## config.mk

```make
export PLATFORM = ihp-sg13g2
export DESIGN_NAME = encoder_4to2_rr
export DESIGN_NICKNAME = d
export VERILOG_FILES = /design/src/rtl/encoder_4to2_rr.sv
export SDC_FILE = /design/constraint.sdc
export NUM_CORES = 1
export LEC_CHECK = 0
export BUFFER_PORTS_ARGS = -buffer_cell sg13g2_buf_4
export CORE_MARGIN = 24
export CORE_UTILIZATION = 30
export DETAILED_ROUTE_END_ITERATION = 10
export HOLD_SLACK_MARGIN = 0.03
export MAX_ROUTING_LAYER = Metal4
export PLACE_DENSITY = 0.53
export SLEW_MARGIN = 5
export SYNTH_ARGS = -nofsm -noshare
export SYNTH_HDL_FRONTEND = slang
export SYNTH_SLANG_ARGS = --single-unit
```

## constraint.sdc

```tcl
create_clock -name clk -period 1.2 [get_ports clk]
set_input_delay 0.24 -clock clk [delete_from_list [all_inputs] [get_ports clk]]
set_output_delay 0.24 -clock clk [all_outputs]
set_load 0.01 [all_outputs]
```

## src/rtl/encoder_4to2_rr.sv

```systemverilog
// Registered 4-to-2 request encoder with a valid/ack handshake, one-hot grant
// and a multi-request flag. RR_MODE=1 rotates priority; RR_MODE=0 is fixed (bit 0 highest).
module encoder_4to2_rr #(
  parameter bit RR_MODE = 1'b1
) (
  input  logic       clk,
  input  logic       reset,
  input  logic [3:0] req,
  input  logic       ack,
  output logic       valid,
  output logic [1:0] regNo,
  output logic [3:0] grant,
  output logic       multi,
  output logic       dbg_state,
  output logic [1:0] dbg_ptr
);

  // Handshake: a selection is live while valid=1 and is held unchanged until
  // the consumer raises ack at a posedge; ack while valid=0 has no effect.
  typedef enum logic {
    IDLE = 1'b0,
    BUSY = 1'b1
  } state_t;

  state_t     state_q, state_d;
  logic [1:0] ptr_q, ptr_d;
  logic       valid_q, valid_d;
  logic [1:0] regno_q, regno_d;
  logic [3:0] grant_q, grant_d;
  logic       multi_q, multi_d;
  logic [3:0] masked;
  logic [1:0] ack_ptr;
  logic [1:0] pick_idle;
  logic [1:0] pick_next;

  // First set bit of v scanning upward from start, wrapping modulo 4.
  function automatic logic [1:0] sel(input logic [3:0] v, input logic [1:0] start);
    logic [1:0] idx;
    logic       found;
    sel   = start;
    found = 1'b0;
    for (int k = 0; k < 4; k++) begin
      idx = start + k[1:0];
      if (!found && v[idx]) begin
        sel   = idx;
        found = 1'b1;
      end
    end
  endfunction

  function automatic logic many(input logic [3:0] v);
    many = (v & (v - 4'd1)) != 4'd0;
  endfunction

  function automatic logic [3:0] onehot(input logic [1:0] idx);
    onehot = 4'b0001 << idx;
  endfunction

  // On an ack the pointer moves past the granted index before the next scan.
  assign ack_ptr   = RR_MODE ? (regno_q + 2'd1) : 2'd0;
  assign masked    = req & ~grant_q;
  assign pick_idle = sel(req, RR_MODE ? ptr_q : 2'd0);
  assign pick_next = sel(masked, ack_ptr);

  always_comb begin
    state_d = state_q;
    ptr_d   = ptr_q;
    valid_d = valid_q;
    regno_d = regno_q;
    grant_d = grant_q;
    multi_d = multi_q;
    case (state_q)
      IDLE: begin
        if (req != 4'd0) begin
          regno_d = pick_idle;
          grant_d = onehot(pick_idle);
          multi_d = many(req);
          valid_d = 1'b1;
          state_d = BUSY;
        end
      end
      BUSY: begin
        if (ack) begin
          ptr_d = ack_ptr;
          if (masked != 4'd0) begin
            regno_d = pick_next;
            grant_d = onehot(pick_next);
            multi_d = many(masked);
          end else begin
            // regNo deliberately keeps the last granted index.
            valid_d = 1'b0;
            grant_d = 4'd0;
            multi_d = 1'b0;
            state_d = IDLE;
          end
        end
      end
      default: begin
        state_d = IDLE;
        valid_d = 1'b0;
        grant_d = 4'd0;
        multi_d = 1'b0;
      end
    endcase
  end

  always_ff @(posedge clk or posedge reset) begin
    if (reset) begin
      state_q <= IDLE;
      ptr_q   <= 2'd0;
      valid_q <= 1'b0;
      regno_q <= 2'd0;
      grant_q <= 4'd0;
      multi_q <= 1'b0;
    end else begin
      state_q <= state_d;
      ptr_q   <= ptr_d;
      valid_q <= valid_d;
      regno_q <= regno_d;
      grant_q <= grant_d;
      multi_q <= multi_d;
    end
  end

  assign valid     = valid_q;
  assign regNo     = regno_q;
  assign grant     = grant_q;
  assign multi     = multi_q;
  assign dbg_state = state_q;
  assign dbg_ptr   = ptr_q;

  a_grant_onehot: assert property (@(posedge clk) disable iff (reset)
    valid_q |-> (grant_q == onehot(regno_q)));
  a_grant_idle: assert property (@(posedge clk) disable iff (reset)
    !valid_q |-> (grant_q == 4'd0));

endmodule

```

==> results of run 1 <==
flip-flops by register name (all words and copies together) (netlist names):
| name | cells |
|---|---|
| grant | 4 |
| dbg_ptr | 2 |
| regNo | 2 |
| dbg_state | 1 |
| multi | 1 |
| valid | 1 |
power by group through the flow:
stage | logic [mW] | registers [mW] | clock network, mW
2_1_floorplan | 0.415 | 0.825 | 0
3_3_place_gp | 0.791 | 0.829 | 0
3_5_place_dp | 0.787 | 0.832 | 0
4_1_cts | 0.795 | 0.824 | 0.176
5_1_grt | 0.876 | 0.842 | 0.191
6_report | 0.783 | 0.821 | 0.173
routing by layer:
metal | up-vias | share of wire (%)
Metal1 | 471 | -
Metal2 | 392 | 55
Metal3 | 7 | 43
Metal4 | 0 | 1.1
Metal5 | - | 0
worst max-delay path, stage by stage (launching register included):
cell and delay, ns:
dfrbpq_1 0.21, nand2b_2 0.12, nand2_2 0.07, nor3_1 0.14, nand2b_1 0.14, mux2_1 0.17, a221oi_1 0.11
logic make-up after synthesis:
group	share of synthesized area (%)
DFF	35.1
xor gates and xnor gates	0.945
AOI/OAI and AO/OA	19.4
buffers and inverters	7.67
muxes	3.54
and+or+nand+nor	33.4
through the flow:
stage | cell area (um2) | TNS [ns] | util, % | std cells | setup WS [ns]
after floorplan | 1540 | 0 | - | 112 | 0.0819
after global placement | 1860 | -0.0420 | 38.2 | 147 | -0.0197
after detailed placement | 1860 | -0.0127 | 38.2 | 147 | -0.00992
after CTS | 1910 | 0 | 39.2 | 151 | 0.100
after global routing | 1910 | 0 | 39.2 | 151 | 0.00408
final | 1910 | 0 | 39.2 | 151 | 0.106
worst min-delay path by stage:
stage | end | cells past startpoint
global placement | valid$_DFFE_PP0P_ | 2
finish | valid$_DFFE_PP0P_ | 2
floorplan | valid$_DFFE_PP0P_ | 2
CTS | valid$_DFFE_PP0P_ | 4
detailed placement | valid$_DFFE_PP0P_ | 2
global route | valid$_DFFE_PP0P_ | 4
layout make-up:
class                      count  area share [%]
multi-input combinational     91            46.1
sequential                    11            28.2
timing repair buffer          39            21.4
clock buffer                   3            2.28
inverter                       6            1.71
clock inverter                 1           0.285
Yosys cell counts:
master,count
a21o_1,1
a21oi_1,9
a221oi_1,1
a22oi_1,4
buf_4,1
buf_8,3
dfrbpq_1,11
inv_1,6
mux2_1,3
nand2_1,10
nand2_2,1
nand2b_1,10
nand2b_2,2
nand3_1,3
nor2_1,13
nor2_2,1
nor2b_1,6
nor2b_2,2
nor3_1,2
nor4_2,1
o21ai_1,16
or2_1,2
or3_1,2
or4_1,1
xnor2_1,1
==> impl_metrics.json, run 1 <==
{
  "status": "finished, final reports clean",
  "synth_top_area_cell": "dfrbpq_1",
  "p_total_mw": 1.78,
  "ant_nets": 0,
  "boundaryPins": 18,
  "dieArea_um2": 14300,
  "startpoint": "grant[1]$_DFFE_PP0P_",
  "path_clk_slew_ns": 0.04,
  "grt_max_degree": 9,
  "multi_input_area_um2": 880,
  "cts_hold_buf": 0,
  "place_hpwl_um": 2850,
  "vias_per_cell": 5.76,
  "hp-class": "flop to flop",
  "nets": 159,
  "cts_resized": 0,
  "cap_violations": 0,
  "critical_path_class": "flop to flop",
  "synth_top_area_share_pct": 35.1,
  "power.leakage_nw": 191,
  "antenna_found_initial": 0,
  "register_area_um2": 539,
  "htree_levels": 1,
  "vias": 870,
  "peakVddDrop_mv": 3.70,
  "cts_made_buffers": 3,
  "metal4_usage_pct": 0,
  "wirelength_um": 3450,
  "crit_path_start_kind": "flop",
  "power_switching_mw": 0.574,
  "whs_ns": 0.313,
  "r2r_cells": 6,
  "slew_violations": 0,
  "avgSynthCellArea_um2": 13.7,
  "final_hold_viol_count": 0,
  "first_iter_violations": 65,
  "wl_metal4_um": 38,
  "endpoint_kind": "flop",
  "cp.arrival_ns": 1.13,
  "place_congestion": 0.598,
  "drc": 0,
  "worst-r2r-setup-slack_ns": 0.11,
  "postCtsSetupBuffers": 0,
  "seq_power_share_pct": 46.2,
  "grtUsagemetal3_pct": 5.83,
  "synth-seq-cells": 11,
  "synth.distinct_cells": 25,
  "synth_fp_nets": 119,
  "r2r_end": "regNo[1]$_DFFE_PP0P_",
  "use_metal2_pct": 8.40,
  "internal-power_mw": 1.20,
  "synthTopCellsByArea": "dfrbpq_1, o21ai_1, nor2_1",
  "period_share_pct": 91.2,
  "switching_share_pct": 32.3,
  "final_common_cell": "buf_1",
  "yosys_warnings": 1,
  "first_pass_iters": 5,
  "worstReg2RegStart": "grant[1]$_DFFE_PP0P_",
  "cts_root_buffer": "buf_4",
  "cts_tree": "built",
  "clkPwrFrac_pct": 9.7,
  "overflow": 0,
  "combinationalPowerShare_pct": 44.1,
  "wl_metal3_um": 1500,
  "worstPathRequired_ns": 1.23,
  "clkSinkCount": 11,
  "fmax_mhz": 914,
  "wl_per_cell_um": 22.8,
  "p_per_area_nw_per_um2": 931,
  "clkLatencyLatePin_ns": 0.17,
  "max_slew.worst_pin.slew_ns": 0.227,
  "grtUsageTotal_pct": 4.85,
  "grt_pass1_vias": 914,
  "max_slew_margin_pct": 90.9,
  "ys_seq_area_share_pct": 35.1,
  "mostFrequentLayoutCells": "buf_1, buf_4, o21ai_1",
  "port_buffers": 17,
  "finalClockSkew_ns": 0.000189,
  "fp-row-count": 18,
  "min_period_ns": 1.09,
  "synth_area_um2": 1540,
  "grt_pass1_wl_um": 5540,
  "die_h_um": 120,
  "initial_core_util_pct": 31.6,
  "die_x_um": 120,
  "syn_to_final_growth_pct": 24.2,
  "antenna_cells": 0,
  "clockBufferDepth": 2,
  "tap_cells": 0,
  "crit_fanout": 4,
  "crit_end": "regNo[1]$_DFFE_PP0P_",
  "drt-metal2-wl_um": 1910,
  "hold_start": "valid$_DFFE_PP0P_",
  "finalSetupViolations": 0,
  "drv_fanout": 0,
  "core_area_um2": 4870,
  "busiest_layer": "Metal2",
  "synthCells": 112,
  "drive_above_1_share_pct": 18.5,
  "n_fill_cell": 329,
  "rsz0062_at_grt": "no"
}
(Power assumes the default switching activity.)
==> inputs of run 2 (changes only) <==
--- a/config.mk
+++ b/config.mk
@@ -9,8 +9,8 @@
 export CORE_MARGIN = 24
 export CORE_UTILIZATION = 30
 export DETAILED_ROUTE_END_ITERATION = 10
+export GPL_TIMING_DRIVEN = 0
 export HOLD_SLACK_MARGIN = 0.03
-export MAX_ROUTING_LAYER = Metal4
 export PLACE_DENSITY = 0.53
 export SLEW_MARGIN = 5
 export SYNTH_ARGS = -nofsm -noshare
==> impl_metrics.json, run 2 (synthesized netlist as in run 1, its figures left out) <==
{
  "grt_pass1_vias": 832,
  "drive_above_1_share_pct": 28.2,
  "tap_cells": 0,
  "clockBufferDepth": 2,
  "max_stage_delay_ns": 0.23,
  "path_buf_inv": 3,
  "path_clk_slew_ns": 0.04,
  "cp_top_family": "simple AND/OR/NAND/NOR gates",
  "initial_core_util_pct": 31.6,
  "fp-row-count": 18,
  "final_common_cell": "buf_4",
  "vias": 841,
  "max_slew_margin_pct": 90.4,
  "largest_register_ffs": 4,
  "seq_power_share_pct": 47.3,
  "wl_per_cell_um": 23.9,
  "whs_path_depth": 3,
  "status": "finished, final reports clean",
  "crit_top_cell": "o21ai_1",
  "switching_share_pct": 32.0,
  "worstReg2RegStart": "grant[3]$_DFFE_PP0P_",
  "combinationalPowerShare_pct": 42.7,
  "drc": 0,
  "crit_chain": "buf_8 > buf_2 > or4_1 > o21ai_1 > buf_4 > nor2_2 > nor2b_2 > o21ai_1",
  "hp-class": "input port to flop",
  "dieArea_um2": 14300,
  "cts_root_buffer": "buf_4",
  "overflow": 0,
  "grt_pass1_wl_um": 5240,
  "wl_metal4_um": 10,
  "ant_nets": 0,
  "boundaryPins": 18,
  "htree_levels": 1,
  "clkLatencyLatePin_ns": 0.17,
  "grtUsageTotal_pct": 3.35,
  "endpoint_kind": "flop",
  "internal-power_mw": 1.21,
  "core_area_um2": 4870,
  "antenna_cells": 0,
  "mostFrequentLayoutCells": "buf_4, o21ai_1, nor2_1",
  "drv_fanout": 0,
  "crit_fanout": 8,
  "rsz0062_at_grt": "yes",
  "antenna_found_initial": 0,
  "final_hold_viol_count": 0,
  "die_x_um": 120,
  "cts_made_buffers": 3,
  "worst-path-stages": 8,
  "period_share_pct": 93.0,
  "max_slew.worst_pin.slew_ns": 0.240,
  "fmax_mhz": 896,
  "holdPathEnd": "dbg_ptr[0]$_DFFE_PP0P_",
  "n_fill_cell": 329,
  "place_congestion": 0.485,
  "hold_start": "ack",
  "dp_slack_ns": -0.247,
  "cap_violations": 0,
  "finalSetupViolations": 0,
  "syn_to_final_growth_pct": 24.7,
  "finalClockSkew_ns": 0.00246,
  "grt_max_degree": 9,
  "vias_per_cell": 5.92,
  "nets": 150,
  "worstPathRequired_ns": 1.24,
  "post-route-util_pct": 39.4,
  "power_switching_mw": 0.569,
  "crit_path_start_kind": "input port",
  "slew_violations": 0,
  "first_iter_violations": 69,
  "clkSinkCount": 11,
  "clkPwrFrac_pct": 10.0,
  "cts_tree": "built",
  "fin_tns_setup_ns": 0,
  "cp.arrival_ns": 1.16,
  "port_buffers": 15,
  "cts_hold_buf": 0,
  "fin_ws_ns": 0.0835,
  "min_period_ns": 1.12,
  "wl_metal3_um": 1490,
  "wirelength_um": 3390,
  "first_pass_iters": 2,
  "r2r_end": "regNo[1]$_DFFE_PP0P_",
  "critical_path_class": "input port to flop",
  "p_per_area_nw_per_um2": 927,
  "drt-metal2-wl_um": 1900,
  "r2r_cells": 6,
  "die_h_um": 120,
  "power.leakage_nw": 191,
  "worst-r2r-setup-slack_ns": 0.09,
  "place_hpwl_um": 2630,
  "whs_ns": 0.285,
  "peakVddDrop_mv": 9.80,
  "cp_slowest_cell": "or4_1"
}
## run 2: cell types whose count changed in the layout (fill, tap and decap cells not counted), moves of 3 or more
| cell | delta |
|---|---|
| buf_2 | +3 |
| buf_1 | -14 |
| dfrbpq_1 | -3 |
| buf_8 | +3 |
| dfrbpq_2 | +3 |
## run 2: timing repair
item                       CTS  global route
gates resized for setup      3             7
cloned                       0             0
setup buffers                0             7
pin swaps                    0             5
setup endpoints to repair    6             6
## run 2: per-layer routing
| metal | GRT usage [%] | up-vias | share of wire (%) |
|---|---|---|---|
| Metal2 | 8.27 | 387 | 56 |
| Metal3 | 5.45 | 4 | 44 |
| Metal4 | 0 | 0 | 0.29 |
| Metal1 | - | 450 | - |
| Metal5 | 0 | - | 0 |
## run 2: cell type report
class                      count  area (um2)  share of cell area [%]
sequential                    11         544                    28.4
clock buffer                   3        43.5                    2.27
buffer                         4        85.3                    4.45
inverter                       6        32.7                    1.70
clock inverter                 1        5.44                   0.284
multi-input combinational     91         900                    47.0
timing repair buffer          26         305                    15.9
## run 2: worst register-to-register path: stages, from the launching register on
cell	delay, ns
dfrbpq_2	0.21
nand2b_2	0.13
nand2_2	0.09
nor3_2	0.12
nand2b_2	0.14
mux2_1	0.17
a221oi_1	0.12
## run 2: metrics by stage
step	instance area, um2	std cells	total power, mW
finish	1920	142	1.78
global route	1920	142	1.89
CTS	1850	135	1.75
detailed placement	1780	131	1.56
global placement	1750	127	1.56
floorplan	1540	112	1.24
## run 2: worst max path at each step
stage / startpoint / slack (ns) / to
2_1_floorplan: req[3] / 0.08 / regNo[1]$_DFFE_PP0P_
6_report: req[1] / 0.08 / regNo[0]$_DFFE_PP0P_
4_1_cts: grant[3]$_DFFE_PP0P_ / 0.002 / regNo[1]$_DFFE_PP0P_
3_5_place_dp: req[3] / -0.25 / regNo[1]$_DFFE_PP0P_
5_1_grt: grant[3]$_DFFE_PP0P_ / -0.007 / regNo[1]$_DFFE_PP0P_
3_3_place_gp: req[3] / -0.06 / regNo[1]$_DFFE_PP0P_
## run 2: power by group through the flow
| stage | combinational (mW) | sequential [mW] | clock (mW) |
|---|---|---|---|
| 3_5_place_dp | 0.726 | 0.838 | 0 |
| 4_1_cts | 0.739 | 0.832 | 0.179 |
| 2_1_floorplan | 0.415 | 0.825 | 0 |
| 3_3_place_gp | 0.721 | 0.835 | 0 |
| 5_1_grt | 0.836 | 0.861 | 0.193 |
| 6_report | 0.759 | 0.840 | 0.178 |
==> inputs of run 3 (changes only) <==
--- a/config.mk
+++ b/config.mk
@@ -6,6 +6,7 @@
 export NUM_CORES = 1
 export LEC_CHECK = 0
 export BUFFER_PORTS_ARGS = -buffer_cell sg13g2_buf_4
+export CORE_ASPECT_RATIO = 1.25
 export CORE_MARGIN = 24
 export CORE_UTILIZATION = 30
 export DETAILED_ROUTE_END_ITERATION = 10
==> constraint.sdc (replaced) <==
create_clock -name clk -period 1.07 [get_ports clk]
set_input_delay 0.214 -clock clk [delete_from_list [all_inputs] [get_ports clk]]
set_output_delay 0.214 -clock clk [all_outputs]
set_load 0.01 [all_outputs]
==> impl_metrics.json, run 3 (synthesized netlist as in run 1, its figures left out) <==
{
  "whs_ns": 0.286,
  "cts_made_buffers": 3,
  "startpoint": "grant[3]$_DFFE_PP0P_",
  "first_pass_iters": 4,
  "vias_per_cell": 5.84,
  "wirelength_um": 3650,
  "dieArea_um2": 14300,
  "crit_path_start_kind": "flop",
  "wl_per_cell_um": 23.3,
  "max_slew_margin_pct": 89.4,
  "r2r_end": "regNo[1]$_DFFE_PP0P_",
  "final_common_cell": "buf_4",
  "die_x_um": 112,
  "initial_core_util_pct": 31.8,
  "dp_slack_ns": -0.311,
  "seq_power_share_pct": 44.1,
  "drc": 0,
  "place_congestion": 0.498,
  "critical_path_class": "flop to flop",
  "ant_nets": 0,
  "vias": 917,
  "switching_share_pct": 31.5,
  "hp-class": "input port to async pin",
  "tap_cells": 0,
  "cts_root_buffer": "buf_4",
  "stdcell_count": 157,
  "max_stage_delay_ns": 0.19,
  "power.leakage_nw": 180,
  "r2r_cells": 6,
  "finalClockSkew_ns": 0.00598,
  "crit_fanout": 5,
  "endpoint_kind": "flop",
  "htree_levels": 1,
  "status": "finished, violations left",
  "period_share_pct": 101,
  "final_hold_viol_count": 0,
  "syn_to_final_growth_pct": 36.8,
  "antenna_cells": 0,
  "p_per_area_nw_per_um2": 1010,
  "cap_violations": 0,
  "power_switching_mw": 0.668,
  "clkPwrFrac_pct": 9.7,
  "place_hpwl_um": 2680,
  "boundaryPins": 18,
  "largest_register_ffs": 4,
  "min_period_ns": 1.08,
  "drive_above_1_share_pct": 32.5,
  "worst-r2r-setup-slack_ns": -0.01,
  "rsz0062_at_grt": "yes",
  "worstReg2RegStart": "grant[3]$_DFFE_PP0P_",
  "cts_tree": "built",
  "grt_pass1_wl_um": 5820,
  "failed_checks": "setup timing",
  "clkLatencyLatePin_ns": 0.18,
  "first_iter_violations": 66,
  "path_clk_slew_ns": 0.05,
  "overflow": 0,
  "internal-power_mw": 1.45,
  "dp_cells": 131,
  "combinationalPowerShare_pct": 46.2,
  "clkSinkCount": 11,
  "port_buffers": 15,
  "clockBufferDepth": 2,
  "core_area_um2": 4830,
  "die_h_um": 128,
  "cp.arrival_ns": 1.12,
  "drv_fanout": 0,
  "grt_max_degree": 9,
  "fmax_mhz": 924,
  "crit_top_cell": "nand2b_2",
  "crit_chain": "nand2b_2 > o21ai_1 > a21oi_2 > nand2b_2 > mux2_1 > a221oi_1",
  "slew_violations": 0,
  "worstPathRequired_ns": 1.10,
  "cp_slowest_cell": "dfrbpq_2",
  "max_slew.worst_pin.slew_ns": 0.267,
  "nets": 165,
  "mostFrequentLayoutCells": "buf_4, buf_1, o21ai_1",
  "grtUsageTotal_pct": 3.74,
  "finalSetupViolations": 2,
  "grt_pass1_vias": 908,
  "peakVddDrop_mv": 11.2,
  "antenna_found_initial": 0,
  "fin_ws_ns": -0.0128,
  "fp-row-count": 20
}
[run 3: area by class of cell]
| class | count | area, um2 |
|---|---|---|
| multi-input combinational | 91 | 924 |
| inverter | 6 | 32.7 |
| buffer | 4 | 85.3 |
| clock inverter | 1 | 5.44 |
| timing repair buffer | 41 | 464 |
| clock buffer | 3 | 43.5 |
| fill | 320 | 2720 |
| sequential | 11 | 548 |
[run 3: routing by layer]
layer	vias up	routed length [um]	share of wire, %	global-route usage, %
Metal1	481	-	-	-
Metal2	409	2020	55	9.94
Metal3	27	1550	42	5.56
Metal4	0	89	2.4	0
Metal5	-	0	0	0
[run 3: worst max-delay path, delay by kind of cell, from the launching register on]
kind / cells / cell delay (ns)
compound gates: 3 / 0.35
simple gates: 2 / 0.27
flops: 1 / 0.19
mux: 1 / 0.12
[run 3: power by group through the flow]
stage          logic [mW]  clock network [mW]  registers (mW)
2_1_floorplan       0.469                   0           0.925
3_3_place_gp        0.806                   0           0.930
3_5_place_dp        0.817                   0           0.936
4_1_cts             0.911               0.214           0.935
5_1_grt              1.08               0.232           0.958
6_report            0.979               0.206           0.934
[run 3: worst max path at each step]
stage	end	depth (start not counted)	slack (ns)
2_1_floorplan	grant[2]$_DFFE_PP0P_	8	0.005
4_1_cts	regNo[1]$_DFFE_PP0P_	7	0.004
3_5_place_dp	regNo[1]$_DFFE_PP0P_	8	-0.31
5_1_grt	regNo[1]$_DFFE_PP0P_	6	-0.07
3_3_place_gp	grant[0]$_DFFE_PP0P_	8	-0.16
6_report	regNo[1]$_DFFE_PP0P_	6	-0.01
[run 3: through the flow]
step	TNS, ns	power (mW)	area [um2]	util [%]
floorplan	0	1.39	1540	-
global placement	-0.861	1.74	1760	36.5
detailed placement	-1.78	1.75	1790	37.1
CTS	0	2.06	2020	41.8
global route	-0.226	2.27	2100	43.6
finish	-0.0162	2.12	2100	43.6
[run 3: timing repair]
action	in CTS	in global routing
setup endpoints to repair	6	7
gates resized for setup	10	10
hold buffers	0	0
setup buffers	18	5
pin swaps	5	9
